`src/rtl/ddr3_pattern_test_sm.sv`:
```
// DDR3 memory-test sequencer: optional power-down exercise, pattern write pass,
// read-back compare, error/pass reporting and optional soak looping.
module ddr3_pattern_test_sm #(
  parameter int              ADDR_W      = 26,
  parameter int              DATA_W      = 64,
  parameter int              NUM_WORDS   = 16,
  parameter logic [ADDR_W-1:0] BASE_ADDR = 26'h0001400,
  parameter int              ADDR_STRIDE = 1,
  parameter int              PATTERN     = 0,
  parameter logic [63:0]     SEED        = 64'h0123456789ABCDEF,
  parameter bit              DO_PDOWN    = 1'b1,
  parameter bit              LOOP        = 1'b0,
  parameter int              RD_TIMEOUT  = 1023
) (
  input  logic                clk,
  input  logic                rst,
  input  logic                start,
  input  logic                cmd_rdy,
  input  logic                datain_rdy,
  input  logic [DATA_W-1:0]   read_data,
  input  logic                read_data_valid,
  input  logic                wl_err,
  output logic                cmd_valid,
  output logic [3:0]          cmd,
  output logic [4:0]          cmd_burst_cnt,
  output logic [ADDR_W-1:0]   addr,
  output logic [DATA_W-1:0]   write_data,
  output logic [DATA_W/8-1:0] data_mask,
  output logic                busy,
  output logic                done,
  output logic                pass,
  output logic [15:0]         err_count,
  output logic [ADDR_W-1:0]   first_err_addr,
  output logic [15:0]         loop_count
);

  localparam logic [3:0]  CMD_NADA       = 4'b0000;
  localparam logic [3:0]  CMD_READ       = 4'b0001;
  localparam logic [3:0]  CMD_WRITE      = 4'b0010;
  localparam logic [3:0]  CMD_PDOWN_ENT  = 4'b0101;
  localparam logic [3:0]  CMD_PDOWN_EXIT = 4'b1011;
  localparam logic [15:0] LAST_IDX       = 16'(NUM_WORDS - 1);
  localparam logic [31:0] TO_LAST        = 32'(RD_TIMEOUT - 1);

  typedef enum logic [3:0] {
    S_IDLE, S_INIT, S_PDOWN_ENT, S_PDOWN_EXIT, S_WRITE, S_WDATA, S_READ, S_RWAIT, S_DONE
  } state_t;

  function automatic logic [ADDR_W-1:0] addr_of(input logic [15:0] idx);
    return BASE_ADDR + ADDR_W'(32'(idx) * 32'(ADDR_STRIDE));
  endfunction

  function automatic logic [DATA_W-1:0] pattern_of(input logic [15:0] idx);
    logic [DATA_W-1:0] rep;
    rep = '0;
    case (PATTERN)
      1: return DATA_W'(1) << (int'(idx) % DATA_W);
      2: begin
        for (int k = 0; k < DATA_W; k += ADDR_W)
          rep |= DATA_W'(addr_of(idx)) << k;
        return DATA_W'(SEED) ^ rep;
      end
      default: return DATA_W'(SEED) + DATA_W'(idx);
    endcase
  endfunction

  function automatic logic [15:0] sat_inc(input logic [15:0] c);
    return (c == 16'hFFFF) ? c : c + 16'd1;
  endfunction

  state_t              state, state_n;
  logic                cmd_valid_n;
  logic [3:0]          cmd_n;
  logic [ADDR_W-1:0]   addr_n, first_err_addr_n;
  logic [DATA_W-1:0]   write_data_n;
  logic [15:0]         err_count_n, loop_count_n, idx, idx_n;
  logic [31:0]         to_ctr, to_ctr_n;
  logic                timeout_flag, timeout_flag_n, wl_sticky, wl_sticky_n;
  logic                issue, word_done, word_err;

  always_ff @(posedge clk or posedge rst) begin
    if (rst) begin
      state          <= S_IDLE;
      cmd_valid      <= 1'b0;
      cmd            <= CMD_NADA;
      addr           <= '0;
      write_data     <= '0;
      err_count      <= '0;
      first_err_addr <= '0;
      loop_count     <= '0;
      idx            <= '0;
      to_ctr         <= '0;
      timeout_flag   <= 1'b0;
      wl_sticky      <= 1'b0;
    end else begin
      state          <= state_n;
      cmd_valid      <= cmd_valid_n;
      cmd            <= cmd_n;
      addr           <= addr_n;
      write_data     <= write_data_n;
      err_count      <= err_count_n;
      first_err_addr <= first_err_addr_n;
      loop_count     <= loop_count_n;
      idx            <= idx_n;
      to_ctr         <= to_ctr_n;
      timeout_flag   <= timeout_flag_n;
      wl_sticky      <= wl_sticky_n;
    end
  end

  always_comb begin
    state_n          = state;
    cmd_valid_n      = 1'b0;
    cmd_n            = CMD_NADA;
    addr_n           = addr;
    write_data_n     = write_data;
    err_count_n      = err_count;
    first_err_addr_n = first_err_addr;
    loop_count_n     = loop_count;
    idx_n            = idx;
    to_ctr_n         = to_ctr;
    timeout_flag_n   = timeout_flag;
    wl_sticky_n      = wl_sticky;
    word_done        = 1'b0;
    word_err         = 1'b0;
    // A command is only launched into a free slot, so every strobe lasts one cycle.
    issue            = cmd_rdy && !cmd_valid;

    if (busy && wl_err) begin
      wl_sticky_n = 1'b1;
      state_n     = S_DONE;
    end else begin
      case (state)
        S_IDLE:       if (start) state_n = S_INIT;
        S_INIT:       if (cmd_rdy) state_n = DO_PDOWN ? S_PDOWN_ENT : S_WRITE;
        S_PDOWN_ENT: if (issue) begin
          cmd_valid_n = 1'b1;
          cmd_n       = CMD_PDOWN_ENT;
          state_n     = S_PDOWN_EXIT;
        end
        S_PDOWN_EXIT: if (issue) begin
          cmd_valid_n = 1'b1;
          cmd_n       = CMD_PDOWN_EXIT;
          state_n     = S_WRITE;
        end
        S_WRITE: if (issue) begin
          cmd_valid_n  = 1'b1;
          cmd_n        = CMD_WRITE;
          addr_n       = addr_of(idx);
          write_data_n = pattern_of(idx);
          state_n      = S_WDATA;
        end
        S_WDATA: if (datain_rdy) begin
          idx_n   = (idx == LAST_IDX) ? 16'd0 : idx + 16'd1;
          state_n = (idx == LAST_IDX) ? S_READ : S_WRITE;
        end
        S_READ: if (issue) begin
          cmd_valid_n = 1'b1;
          cmd_n       = CMD_READ;
          addr_n      = addr_of(idx);
          to_ctr_n    = '0;
          state_n     = S_RWAIT;
        end
        S_RWAIT: begin
          if (read_data_valid) begin
            word_done = 1'b1;
            word_err  = (read_data != pattern_of(idx));
          end else if (to_ctr == TO_LAST) begin
            word_done      = 1'b1;
            word_err       = 1'b1;
            timeout_flag_n = 1'b1;
          end else begin
            to_ctr_n = to_ctr + 32'd1;
          end
          if (word_err) begin
            err_count_n = sat_inc(err_count);
            if (err_count == '0) first_err_addr_n = addr_of(idx);
          end
          if (word_done) begin
            if (idx == LAST_IDX) begin
              idx_n        = '0;
              loop_count_n = loop_count + 16'd1;
              state_n      = LOOP ? S_WRITE : S_DONE;
            end else begin
              idx_n   = idx + 16'd1;
              state_n = S_READ;
            end
          end
        end
        default: state_n = state;
      endcase
    end
  end

  assign cmd_burst_cnt = 5'b00001;
  assign data_mask     = '0;
  assign busy          = (state != S_IDLE) && (state != S_DONE);
  assign done          = (state == S_DONE);
  assign pass          = done && (err_count == '0) && !timeout_flag && !wl_sticky;

endmodule

```
`config.mk`:
```
export PLATFORM = asap7
export DESIGN_NAME = ddr3_pattern_test_sm
export DESIGN_NICKNAME = d
export VERILOG_FILES = /design/src/rtl/ddr3_pattern_test_sm.sv
export SDC_FILE = /design/constraint.sdc
export NUM_CORES = 1
export LEC_CHECK = 0
export BUFFER_PORTS_ARGS = -buffer_cell BUFx2_ASAP7_75t_R
export CAP_MARGIN = 20
export CORE_MARGIN = 1.2
export CORE_UTILIZATION = 50
export CORNER = BC
export CTS_CLUSTER_DIAMETER = 5
export DETAILED_ROUTE_END_ITERATION = 12
export HOLD_SLACK_MARGIN = 5.0
export PLACE_DENSITY = 0.88
export SKIP_LAST_GASP = 1
export SYNTH_ARGS = -nofsm -noshare
export SYNTH_HDL_FRONTEND = slang
export SYNTH_SLANG_ARGS = --single-unit
```
`constraint.sdc`:
```
# times in ps, capacitances in fF
create_clock -name clk -period 550 [get_ports clk]
set_clock_uncertainty 20 [all_clocks]
set_input_delay 110 -clock clk [delete_from_list [all_inputs] [get_ports clk]]
set_output_delay 110 -clock clk [all_outputs]
set_load 3 [all_outputs]
```
==> qor.yml, run 1 <==
drt-m2-wl_um: 895
r2r_start: "idx[0]$_DFFE_PP0P_"
cp-end-kind: "flop"
post-route-period-util: 0.751
area_delta_synth_final_pct: 18.5
yosysTopAreaCellShare: 0.437
yosys-top-cells-count: "DFFASRHQNx1, INVx1, BUFx2"
grt_start_max_net_pins: 75
hold_start: "wl_sticky$_DFFE_PP0P_"
worstSetupPathType: "reg2reg"
cp_max_fo: 15
numClockSinks: 144
synth-warning-count: 1
final_antenna_net_count: 0
cp.buffers_inverters: 0
gr-total-overflow: 0
cts_buffer_depth: 2
max_stage_delay_ps: 71
slew_violations: 0
synth_seq_area_share: 0.437
routed_wl_mm: 2.63
die_w_um: 18.2
ys_async_sr_fraction: 1.00
vias_per_cell: 6.61
drive_gt1_frac: 0.356
start_util: 0.516
dp_hpwl_mm: 2.01
rsz0062_at_grt: "no"
fin_area_um2: 148
synth-seq-cells: 144
path_clk_slew_ps: 12
firstDrtPassIters: 3
dr_wl_m3_mm: 1.26
peakVddDrop_uv: 2240
critPathMostFrequentCell: "XNOR2x2"
hold_path_class: "reg2reg"
syn_area_per_cell_um2: 0.136
gp_congestion: 0.577
die_area_um2: 331
post_dp_cell_area_um2: 142
cp_cell_sequence: "AND4x1 -> NOR2x1 -> AOI21x1 -> OA21x2 -> XNOR2x2 -> OA221x2 -> NAND3x1 -> AND5x1 -> XNOR2x2"
numPortBuffers: 181
synth.area.top_cells: "DFFASRHQNx1, XNOR2x2, BUFx2"
maxCapViolCount: 0
wire_per_inst_um: 1.97
routed.top_layer: "M6"
drc: 0
cts_made_buffers: 17
relSlewSlack: 0.609
io-pin-count: 240
cp_slowest_cell: "DFFASRHQNx1"
yosysTopAreaCell: "DFFASRHQNx1"
critPathLaunch: "idx[0]$_DFFE_PP0P_"
diodes: 0
p_per_area_nw_per_um2: 5260
critPathArrivalTime_ps: 441
power_leakage_nw: 86.3
netlist_area_um2: 125
post-route-min-period_ps: 413
fin_setup_tns_ps: 0
crit_path_start_kind: "flop"
synth_cell_types: 35
core_um2: 242
track_usage: 0.0935
syn_inst: 917
max_freq_mhz: 2420
cts_tree: "built"
fp-row-count: 57
num_vias: 8835
cp_data_required_time_ps: 577
cts_resized: 0
die_y_um: 18.2
m4_length_um: 347
cp_top_family: "simple AND/OR/NAND/NOR gates"
cts_root_buf: "BUFx4"
status: "complete, no violations"
setup_viol: 0
drt_iter0_markers: 174
htreeDepth: 4
timing.final.hold_violations: 0
max_slew.worst_pin.slew_ps: 125
postCtsSetupRepairBufs: 0
nNetsFinal: 1281
clock_latency_ps: 62
cts_hold_buf: 0
synth_flop_cell: "DFFASRHQNx1"
grt_pass1_vias: 8117
grt_pass1_wl_mm: 4.00
[path summary, 6_finish.rpt]
| path | to | slack (ps) | cells past startpoint |
|---|---|---|---|
| max | err_count[7]$_DFFE_PP0P_ | 137 | 9 |
| min | wl_sticky$_DFFE_PP0P_ | 18 | 1 |
| max reg2reg | err_count[7]$_DFFE_PP0P_ | 137 | 9 |
| min reg2reg | wl_sticky$_DFFE_PP0P_ | 18 | 1 |
| max in group asynchronous | idx[15]$_DFFE_PP0P_ | 335 | 4 |
| min in group asynchronous | loop_count[15]$_DFFE_PP0P_ | 36 | 2 |
[cell usage in the layout, fill, tap and decap left out, types with 3 or more instances in the layout]
master	count
INVx3	5
AND5x1	15
OA21x2	57
TIEHIx1	145
OR3x1	31
OR4x1	23
XNOR2x2	57
AO21x1	30
DFFASRHQNx1	144
BUFx2	182
OR2x2	30
INVx5	3
NAND2x1	50
AOI21x1	6
NOR2x1	31
OAI21x1	26
NAND3x1	3
INVx1	143
TIELOx1	57
AND2x2	42
AND3x1	35
NOR3x1	4
OR5x1	9
XOR2x2	17
AND4x1	28
AO31x2	3
BUFx10	16
OA211x2	8
[metal layers]
layer / up-vias / GRT usage
M1: 3297 / -
M2: 4775 / 0.209
M3: 624 / 0.185
M4: 137 / 0.0354
M5: 2 / 0.0310
M6: 0 / 0
M7: - / 0
[cell type report]
| type | count | area [µm²] |
|---|---|---|
| clock buffer | 22 | 4.26 |
| sequential | 144 | 54.6 |
| tap | 114 | 3.32 |
| multi-input combinational | 517 | 55.8 |
| timing repair buffer | 184 | 13.7 |
| inverter | 144 | 6.33 |
| tie | 202 | 8.84 |
| clock inverter | 10 | 1.09 |
| fill | 1239 | 93.9 |
[registers in the layout, summed over array words and instances, names as in the netlist, 4 cells and up]
name and flops:
idx 16, err_count 16, cmd 4, first_err_addr 17, loop_count 16, addr 17, state 4, write_data 19
to_ctr 32
[kinds of logic (layout without fill, tap and decap cells)]
kind of cell / Yosys count / in the layout / synth area share
simple gates: 303 / 303 / 0.229
buf+inv: 254 / 360 / 0.116
flops: 144 / 144 / 0.437
compound gates: 138 / 138 / 0.120
xor+xnor: 76 / 76 / 0.0978
other cells: 2 / 202 / 0.000700
[where the power goes]
part	total, mW	switching, mW	leakage (nW)	internal, mW
sequential	0.299	0.0109	16.6	0.288
combinational	0.0864	0.0494	65.1	0.0369
clock	0.393	0.167	4.68	0.226
total	0.778	0.227	86.3	0.551
[metrics by stage]
step	instances	setup slack, ps	total power [mW]	util	hold slack [ps]
2_1_floorplan	1117	144	0.384	-	15.3
3_3_place_gp	1304	121	0.389	0.588	16.9
3_5_place_dp	1304	117	0.390	0.588	16.8
4_1_cts	1336	140	0.780	0.611	17.3
5_1_grt	1337	127	0.798	0.612	18.6
6_report	1337	137	0.778	0.612	17.6
Note: power is estimated with default switching activity, not from simulation.
==> run 2, diff against run 1 <==
--- a/config.mk
+++ b/config.mk
@@ -5,6 +5,7 @@
 export SDC_FILE = /design/constraint.sdc
 export NUM_CORES = 1
 export LEC_CHECK = 0
+export ABC_AREA = 1
 export BUFFER_PORTS_ARGS = -buffer_cell BUFx2_ASAP7_75t_R
 export CAP_MARGIN = 20
 export CORE_MARGIN = 1.2
@@ -13,7 +14,7 @@
 export CTS_CLUSTER_DIAMETER = 5
 export DETAILED_ROUTE_END_ITERATION = 12
 export HOLD_SLACK_MARGIN = 5.0
-export PLACE_DENSITY = 0.88
+export PLACE_DENSITY = 0.9
 export SKIP_LAST_GASP = 1
 export SYNTH_ARGS = -nofsm -noshare
 export SYNTH_HDL_FRONTEND = slang
==> constraint.sdc (replaced) <==
# times in ps, capacitances in fF
create_clock -name clk -period 338 [get_ports clk]
set_clock_uncertainty 20 [all_clocks]
set_input_delay 67.6 -clock clk [delete_from_list [all_inputs] [get_ports clk]]
set_output_delay 67.6 -clock clk [all_outputs]
set_load 3 [all_outputs]
==> run 2 against run 1 <==
Compared with the run above:
- clock-buffer cell count unchanged
- die area up 16%
- via count up 25%
- wire length up 19%
- power rose to 2.8 times the previous value
- non-clock buffer count up 47
- cell count up 24%
==> qor.yml, run 2 <==
synth_most_common_cell: "INVx1"
final_common_cell: "BUFx2"  # unchanged
r2r_slack_ps: 7  # was 137 ps
nNetsFinal: 1585  # was 1281
yosys-top-cells-count: "INVx1, DFFASRHQNx1, NOR2x1"  # was DFFASRHQNx1, INVx1, BUFx2
grt_start_max_net_pins: 83  # was 75
synth_flop_cell: "DFFASRHQNx1"  # unchanged
wire_per_inst_um: 1.90  # was 1.97 µm
rr_worst_depth: 12  # was 9
vias_per_cell: 6.69  # was 6.61
yosysTopAreaCell: "DFFASRHQNx1"  # unchanged
final_antenna_net_count: 0  # unchanged
ys_async_sr_fraction: 1.00  # unchanged
num_vias: 11000  # was 8835
post-route-min-period_ps: 331  # was 413 ps
fp-row-count: 63  # was 57
max_stage_delay_ps: 45  # was 71 ps
clock_latency_ps: 64  # was 62 ps
fin_setup_tns_ps: 0  # unchanged
firstDrtPassIters: 4  # was 3
maxCapViolCount: 0  # unchanged
path_clk_slew_ps: 13  # was 12 ps
timing.final.hold_violations: 0  # unchanged
synth_seq_area_share: 0.369  # was 0.437
slew_violations: 0  # unchanged
dp_hpwl_mm: 2.52  # was 2.01 mm
synth-warning-count: 1  # unchanged
netlist_area_um2: 148  # was 125 µm²
largest_register_ff_count: 32  # unchanged
critPathArrivalTime_ps: 366  # was 441 ps
regMostFlops: "to_ctr"  # unchanged
top_regs: "to_ctr: 32 flops, write_data: 19 flops"  # unchanged
diodes: 0  # unchanged
gp_congestion: 0.569  # was 0.577
cts_tree: "built"  # unchanged
critPathLaunch: "to_ctr[6]$_DFFE_PP0P_"  # was idx[0]$_DFFE_PP0P_
synth.area.top_cells: "DFFASRHQNx1, NOR2x1, XOR2x2"  # was DFFASRHQNx1, XNOR2x2, BUFx2
cp_top_family: "simple AND/OR/NAND/NOR gates"  # unchanged
cts_root_buf: "BUFx4"  # unchanged
die_area_um2: 384  # was 331 µm²
drive_gt1_frac: 0.282  # was 0.356
peakVddDrop_uv: 5510  # was 2240 µV
area_delta_synth_final_pct: 18.3  # was 18.5%
io-pin-count: 240  # unchanged
routed_wl_mm: 3.14  # was 2.63 mm
drc: 0  # unchanged
cp-end-kind: "flop"  # unchanged
finish.utilization: 0.602  # was 0.612
numClockSinks: 144  # unchanged
grt_pass1_vias: 10300  # was 8117
synth-seq-cells: 144  # unchanged
hold_path_class: "in2async"  # was reg2reg
layout.cells.most_common_list: "BUFx2, INVx1, TIEHIx1"  # was BUFx2, TIEHIx1, DFFASRHQNx1
numPortBuffers: 181  # unchanged
p_per_area_nw_per_um2: 12600  # was 5260 nW/µm²
cp_cell_sequence: "INVx1 -> AND4x1 -> AND4x1 -> NAND2x1 -> NAND2x1 -> AO21x1 -> INVx3 -> NAND2x1 -> NOR2x1 -> AO21x1 -> NAND2x1 -> NOR2x1"  # was AND4x1 -> NOR2x1 -> AOI21x1 -> OA21x2 -> XNOR2x2 -> OA221x2 -> NAND3x1 -> AND5x1 -> XNOR2x2
relSlewSlack: 0.454  # was 0.609
fin_area_um2: 175  # was 148 µm²
die_y_um: 19.6  # was 18.2 µm
max_freq_mhz: 3020  # was 2420 MHz
r2r_start: "to_ctr[6]$_DFFE_PP0P_"  # was idx[0]$_DFFE_PP0P_
setup_viol: 0  # unchanged
cp.buffers_inverters: 2  # was 0
synth_cell_types: 40  # was 35
critPathMostFrequentCell: "NAND2x1"  # was XNOR2x2
yosysTopAreaCellShare: 0.369  # was 0.437
grt_pass1_wl_mm: 4.98  # was 4.00 mm
core_um2: 291  # was 242 µm²
status: "complete, no violations"  # unchanged
die_w_um: 19.6  # was 18.2 µm
cp_max_fo: 15  # unchanged
gr-total-overflow: 0  # unchanged
rr_endpoint: "to_ctr[31]$_DFFE_PP0P_"  # was err_count[7]$_DFFE_PP0P_
cp_slowest_cell: "DFFASRHQNx1"  # unchanged
track_usage: 0.0988  # was 0.0935
start_util: 0.508  # was 0.516
cts_made_buffers: 17  # unchanged
max_slew.worst_pin.slew_ps: 175  # was 125 ps
power_leakage_nw: 103  # was 86.3 nW
htreeDepth: 4  # unchanged
cp_data_required_time_ps: 374  # was 577 ps
post_dp_cell_area_um2: 168  # was 142 µm²
worstSetupPathType: "reg2reg"  # unchanged
drt_iter0_markers: 255  # was 174
syn_area_per_cell_um2: 0.126  # was 0.136 µm²
syn_inst: 1173  # was 917
cts_buffer_depth: 2  # unchanged
crit_path_start_kind: "flop"  # unchanged
post-route-period-util: 0.978  # was 0.751
hold_slack_ps: 8.68  # was 17.6 ps
rsz0062_at_grt: "yes"  # was no
-- run 2: cell types whose count changed after synthesis, sizes merged, moves of 41 or more --
cell   previous run  this run
AND3             35        82
NAND2            51       116
NOR2             31       144
AO21             30        76
INV             144       199
XNOR2            59         4
XOR2             17        58
-- run 2: area by class of cell --
cell class,instances,area [µm²]
Tap cell,126,3.67
Clock buffer,22,4.53
Sequential cell,144,54.6
Fill cell,1443,116
Multi-Input combinational cell,719,75.7
Timing Repair Buffer,231,17.7
Inverter,199,9.05
Clock inverter,9,1.02
Tie cell,202,8.84
-- run 2: logic make-up (layout without fill, tap and decap cells) --
logic type	Yosys count	after routing	synth area share
simple gates	460	460	0.303
buf+inv	308	461	0.120
compound gates	197	197	0.140
flops	144	144	0.369
xor+xnor	62	62	0.0674
other cells	2	202	0.000591
-- run 2: worst min-delay path, stage by stage --
cell	delay, ps
BUFx2	10
BUFx2	12
BUFx2	13
INVx3	12
-- run 2: power by group --
part / internal, mW / switching (mW)
Sequential: 0.608 / 0.0717
Clock: 0.395 / 0.274
Combinational: 0.353 / 0.513
-- run 2: timing repair --
action                                  CTS  global route
resized for setup                         0             8
pin swaps                                 0             4
hold endpoints to repair                  9             0
setup buffers                             2             8
endpoints found under the setup margin    1            32
hold buffers                              2             0
-- run 2: worst max path at each step --
stage / to / slack, ps / cells after the start
2_1_floorplan: first_err_addr[0]$_DFFE_PP0P_ / 14 / 14
3_3_place_gp: first_err_addr[15]$_DFFE_PP0P_ / 14 / 16
3_5_place_dp: first_err_addr[14]$_DFFE_PP0P_ / 8 / 16
4_1_cts: pass / 0.9 / 6
5_1_grt: err_count[10]$_DFFE_PP0P_ / -1 / 16
6_report: to_ctr[31]$_DFFE_PP0P_ / 7 / 12
-- run 2: through the flow --
stage | cells | worst slack [ps] | total power, mW
after floorplan | 1373 | 13.6 | 1.38
after global placement | 1609 | 14.3 | 1.54
after detailed placement | 1609 | 8.27 | 1.55
after CTS | 1644 | 0.852 | 2.22
after global routing | 1652 | -1.45 | 2.28
final | 1652 | 7.32 | 2.21
-- run 2: layer usage --
metal / routed length (µm) / vias to the layer above / track usage
M6: 0 / 0 / 0
M4: 356 / 191 / 0.0268
M5: 182 / 0 / 0.0356
M3: 1510 / 859 / 0.198
M1: - / 4120 / -
M7: 0 / - / 0
M2: 1090 / 5876 / 0.224
==> run 3, diff against run 2 <==
--- a/config.mk
+++ b/config.mk
@@ -8,13 +8,14 @@
 export ABC_AREA = 1
 export BUFFER_PORTS_ARGS = -buffer_cell BUFx2_ASAP7_75t_R
 export CAP_MARGIN = 20
+export CELL_PAD_IN_SITES_DETAIL_PLACEMENT = 1
+export CELL_PAD_IN_SITES_GLOBAL_PLACEMENT = 1
 export CORE_MARGIN = 1.2
-export CORE_UTILIZATION = 50
+export CORE_UTILIZATION = 40
 export CORNER = BC
-export CTS_CLUSTER_DIAMETER = 5
 export DETAILED_ROUTE_END_ITERATION = 12
 export HOLD_SLACK_MARGIN = 5.0
-export PLACE_DENSITY = 0.9
+export PLACE_DENSITY = 0.92
 export SKIP_LAST_GASP = 1
 export SYNTH_ARGS = -nofsm -noshare
 export SYNTH_HDL_FRONTEND = slang
==> run 3 against run 2 <==
Compared with the run above:
- utilization decreased by 11 points
- maximum frequency increased by 0.52%
- die area increased by 22%
- worst setup slack improved by 1.7 ps
- sequential share of layout area decreased by 0.46 points
- critical path type unchanged
==> qor.yml, run 3 (synthesis results as in run 2) <==
num_vias: 11200  # was 11000
relSlewSlack: 0.627  # was 0.454
critPathMostFrequentCell: "NAND2x1"  # unchanged
critPathArrivalTime_ps: 357  # was 366 ps
maxCapViolCount: 0  # unchanged
firstDrtPassIters: 4  # unchanged
peakVddDrop_uv: 4490  # was 5510 µV
rr_worst_depth: 15  # was 12
p_per_area_nw_per_um2: 12500  # was 12600 nW/µm²
hold_path_class: "in2async"  # unchanged
io-pin-count: 240  # unchanged
grt_pass1_vias: 10800  # was 10300
numPortBuffers: 181  # unchanged
htreeDepth: 4  # unchanged
timing.final.hold_violations: 0  # unchanged
regMostFlops: "to_ctr"  # unchanged
largest_register_ff_count: 32  # unchanged
post_dp_cell_area_um2: 170  # was 168 µm²
cp.buffers_inverters: 3  # was 2
top_regs: "to_ctr: 32 flops, write_data: 19 flops"  # unchanged
hold_slack_ps: 6.91  # was 8.68 ps
cts_root_buf: "BUFx4"  # unchanged
nNetsFinal: 1612  # was 1585
numClockSinks: 144  # unchanged
r2r_start: "idx[7]$_DFFE_PP0P_"  # was to_ctr[6]$_DFFE_PP0P_
m3_usage: 0.186  # was 0.198
wire_per_inst_um: 2.20  # was 1.90 µm
final_common_cell: "INVx1"  # was BUFx2
gr-total-overflow: 0  # unchanged
cp_data_required_time_ps: 366  # was 374 ps
drive_gt1_frac: 0.294  # was 0.282
track_usage: 0.0946  # was 0.0988
start_util: 0.409  # was 0.508
r2r_slack_ps: 9  # was 7 ps
max_stage_delay_ps: 51  # was 45 ps
grt_pass1_wl_mm: 5.67  # was 4.98 mm
fin_area_um2: 178  # was 175 µm²
post-route-period-util: 0.973  # was 0.978
diodes: 0  # unchanged
cp-end-kind: "flop"  # unchanged
drc: 0  # unchanged
worstSetupPathType: "reg2reg"  # unchanged
max_freq_mhz: 3040  # was 3020 MHz
dp_cells: 1637  # was 1609
nFillCells: 2545  # was 1443
instances_no_fill: 1694  # was 1652
path_clk_slew_ps: 13  # about the same
rr_endpoint: "first_err_addr[13]$_DFFE_PP0P_"  # was to_ctr[31]$_DFFE_PP0P_
power_leakage_nw: 106  # was 103 nW
die_y_um: 21.6  # was 19.6 µm
area_delta_synth_final_pct: 20.1  # was 18.3%
max_slew.worst_pin.slew_ps: 119  # was 175 ps
cts_made_buffers: 17  # unchanged
cts_buffer_depth: 2  # unchanged
grt_start_max_net_pins: 46  # was 83
busiest_layer: "M2"  # unchanged
die_area_um2: 468  # was 384 µm²
gr-usage-m2: 0.217  # was 0.224
gp_congestion: 0.591  # was 0.569
cp_top_family: "simple AND/OR/NAND/NOR gates"  # unchanged
drt_iter0_markers: 214  # was 255
fin_setup_tns_ps: 0  # unchanged
die_w_um: 21.6  # was 19.6 µm
vias_per_cell: 6.63  # was 6.69
finish.utilization: 0.491  # was 0.602
cp_slowest_cell: "DFFASRHQNx1"  # unchanged
cp_cell_sequence: "BUFx3 -> NAND2x1 -> INVx1 -> NAND2x1 -> NOR2x1 -> NAND2x2 -> NAND3x2 -> XOR2x2 -> NOR2x1 -> NAND3x1 -> OAI21x1 -> NOR2x2 -> BUFx3 -> NAND2x1 -> OAI21x1"  # was INVx1 -> AND4x1 -> AND4x1 -> NAND2x1 -> NAND2x1 -> AO21x1 -> INVx3 -> NAND2x1 -> NOR2x1 -> AO21x1 -> NAND2x1 -> NOR2x1
routed_wl_mm: 3.73  # was 3.14 mm
clock_latency_ps: 65  # was 64 ps
dp_hpwl_mm: 2.99  # was 2.52 mm
setup_viol: 0  # unchanged
status: "complete, no violations"  # unchanged
post-route-min-period_ps: 329  # was 331 ps
crit_path_start_kind: "flop"  # unchanged
grtUsagem4: 0.0292  # was 0.0268
fp-row-count: 70  # was 63
cts_tree: "built"  # unchanged
core_um2: 362  # was 291 µm²
final_antenna_net_count: 0  # unchanged
slew_violations: 0  # unchanged
layout.cells.most_common_list: "INVx1, BUFx2, TIEHIx1"  # was BUFx2, INVx1, TIEHIx1
cp_max_fo: 6  # was 15
-- run 3: changes by cell type in the layout (fill, tap and decap cells not counted) --
cell,previous run,this run
BUFx3,44,68
BUFx6f,3,9
BUFx12,5,3
INVx1,181,183
BUFx2,183,182
BUFx4f,1,0
CKINVDCx5p33,1,0
INVx2,14,13
INVx3,5,6
INVx5,3,4
-- run 3: worst max path at each step --
stage                              start                        endpoint  slack (ps)  depth (start not counted)
2_1_floorplan        idx[10]$_DFFE_PP0P_   first_err_addr[0]$_DFFE_PP0P_          14                         14
3_3_place_gp    err_count[0]$_DFFE_PP0P_        err_count[0]$_DFFE_PP0P_          13                         13
3_5_place_dp          idx[9]$_DFFE_PP0P_  first_err_addr[15]$_DFFE_PP0P_           7                         14
4_1_cts        err_count[12]$_DFFE_PP0P_                            pass         0.7                          6
5_1_grt         err_count[1]$_DFFE_PP0P_       err_count[13]$_DFFE_PP0P_          -2                         17
6_report              idx[7]$_DFFE_PP0P_  first_err_addr[13]$_DFFE_PP0P_           9                         15
-- run 3: worst register-to-register path, stage by stage, from the launching register on --
cell and delay [ps]:
DFFASRHQNx1 51, BUFx3 23, NAND2x1 14, INVx1 10
NAND2x1 10, NOR2x1 14, NAND2x2 17, NAND3x2 15
XOR2x2 31, NOR2x1 11, NAND3x1 16, OAI21x1 17
NOR2x2 22, BUFx3 27, NAND2x1 9, OAI21x1 6
-- run 3: report_power, final --
group,switching [mW],internal [mW]
Sequential,0.0686,0.607
Combinational,0.533,0.366
Clock,0.287,0.362
-- run 3: stage by stage --
stage	setup slack (ps)	total power [mW]
2_1_floorplan	13.6	1.38
3_3_place_gp	13.4	1.55
3_5_place_dp	6.93	1.57
4_1_cts	0.748	2.22
5_1_grt	-2.09	2.30
6_report	9.04	2.22
-- run 3: layout make-up --
cell class / instances / area (µm²) / area share
Clock buffer: 21 / 4.14 / 0.0233
Clock inverter: 11 / 0.948 / 0.00533
Inverter: 199 / 9.01 / 0.0507
Multi-Input combinational cell: 719 / 75.7 / 0.426
Sequential cell: 144 / 54.6 / 0.307
Tap cell: 140 / 4.08 / 0.0230
Tie cell: 202 / 8.84 / 0.0497
Timing Repair Buffer: 258 / 20.5 / 0.115
-- run 3: routing by layer --
metal,routed length [µm],up-vias
M4,376,173
M5,195,0
M1,-,4174
M6,0,0
M2,1390,6192
M7,0,-
M3,1770,693
-- run 3: timing repair --
| action | in CTS | in global routing |
|---|---|---|
| resized for setup | 1 | 6 |
| endpoints found under the setup margin | 1 | 31 |
| pin swaps | 0 | 9 |
| setup buffers | 7 | 17 |
| hold buffers | 1 | 0 |
| hold endpoints to repair | 9 | 0 |
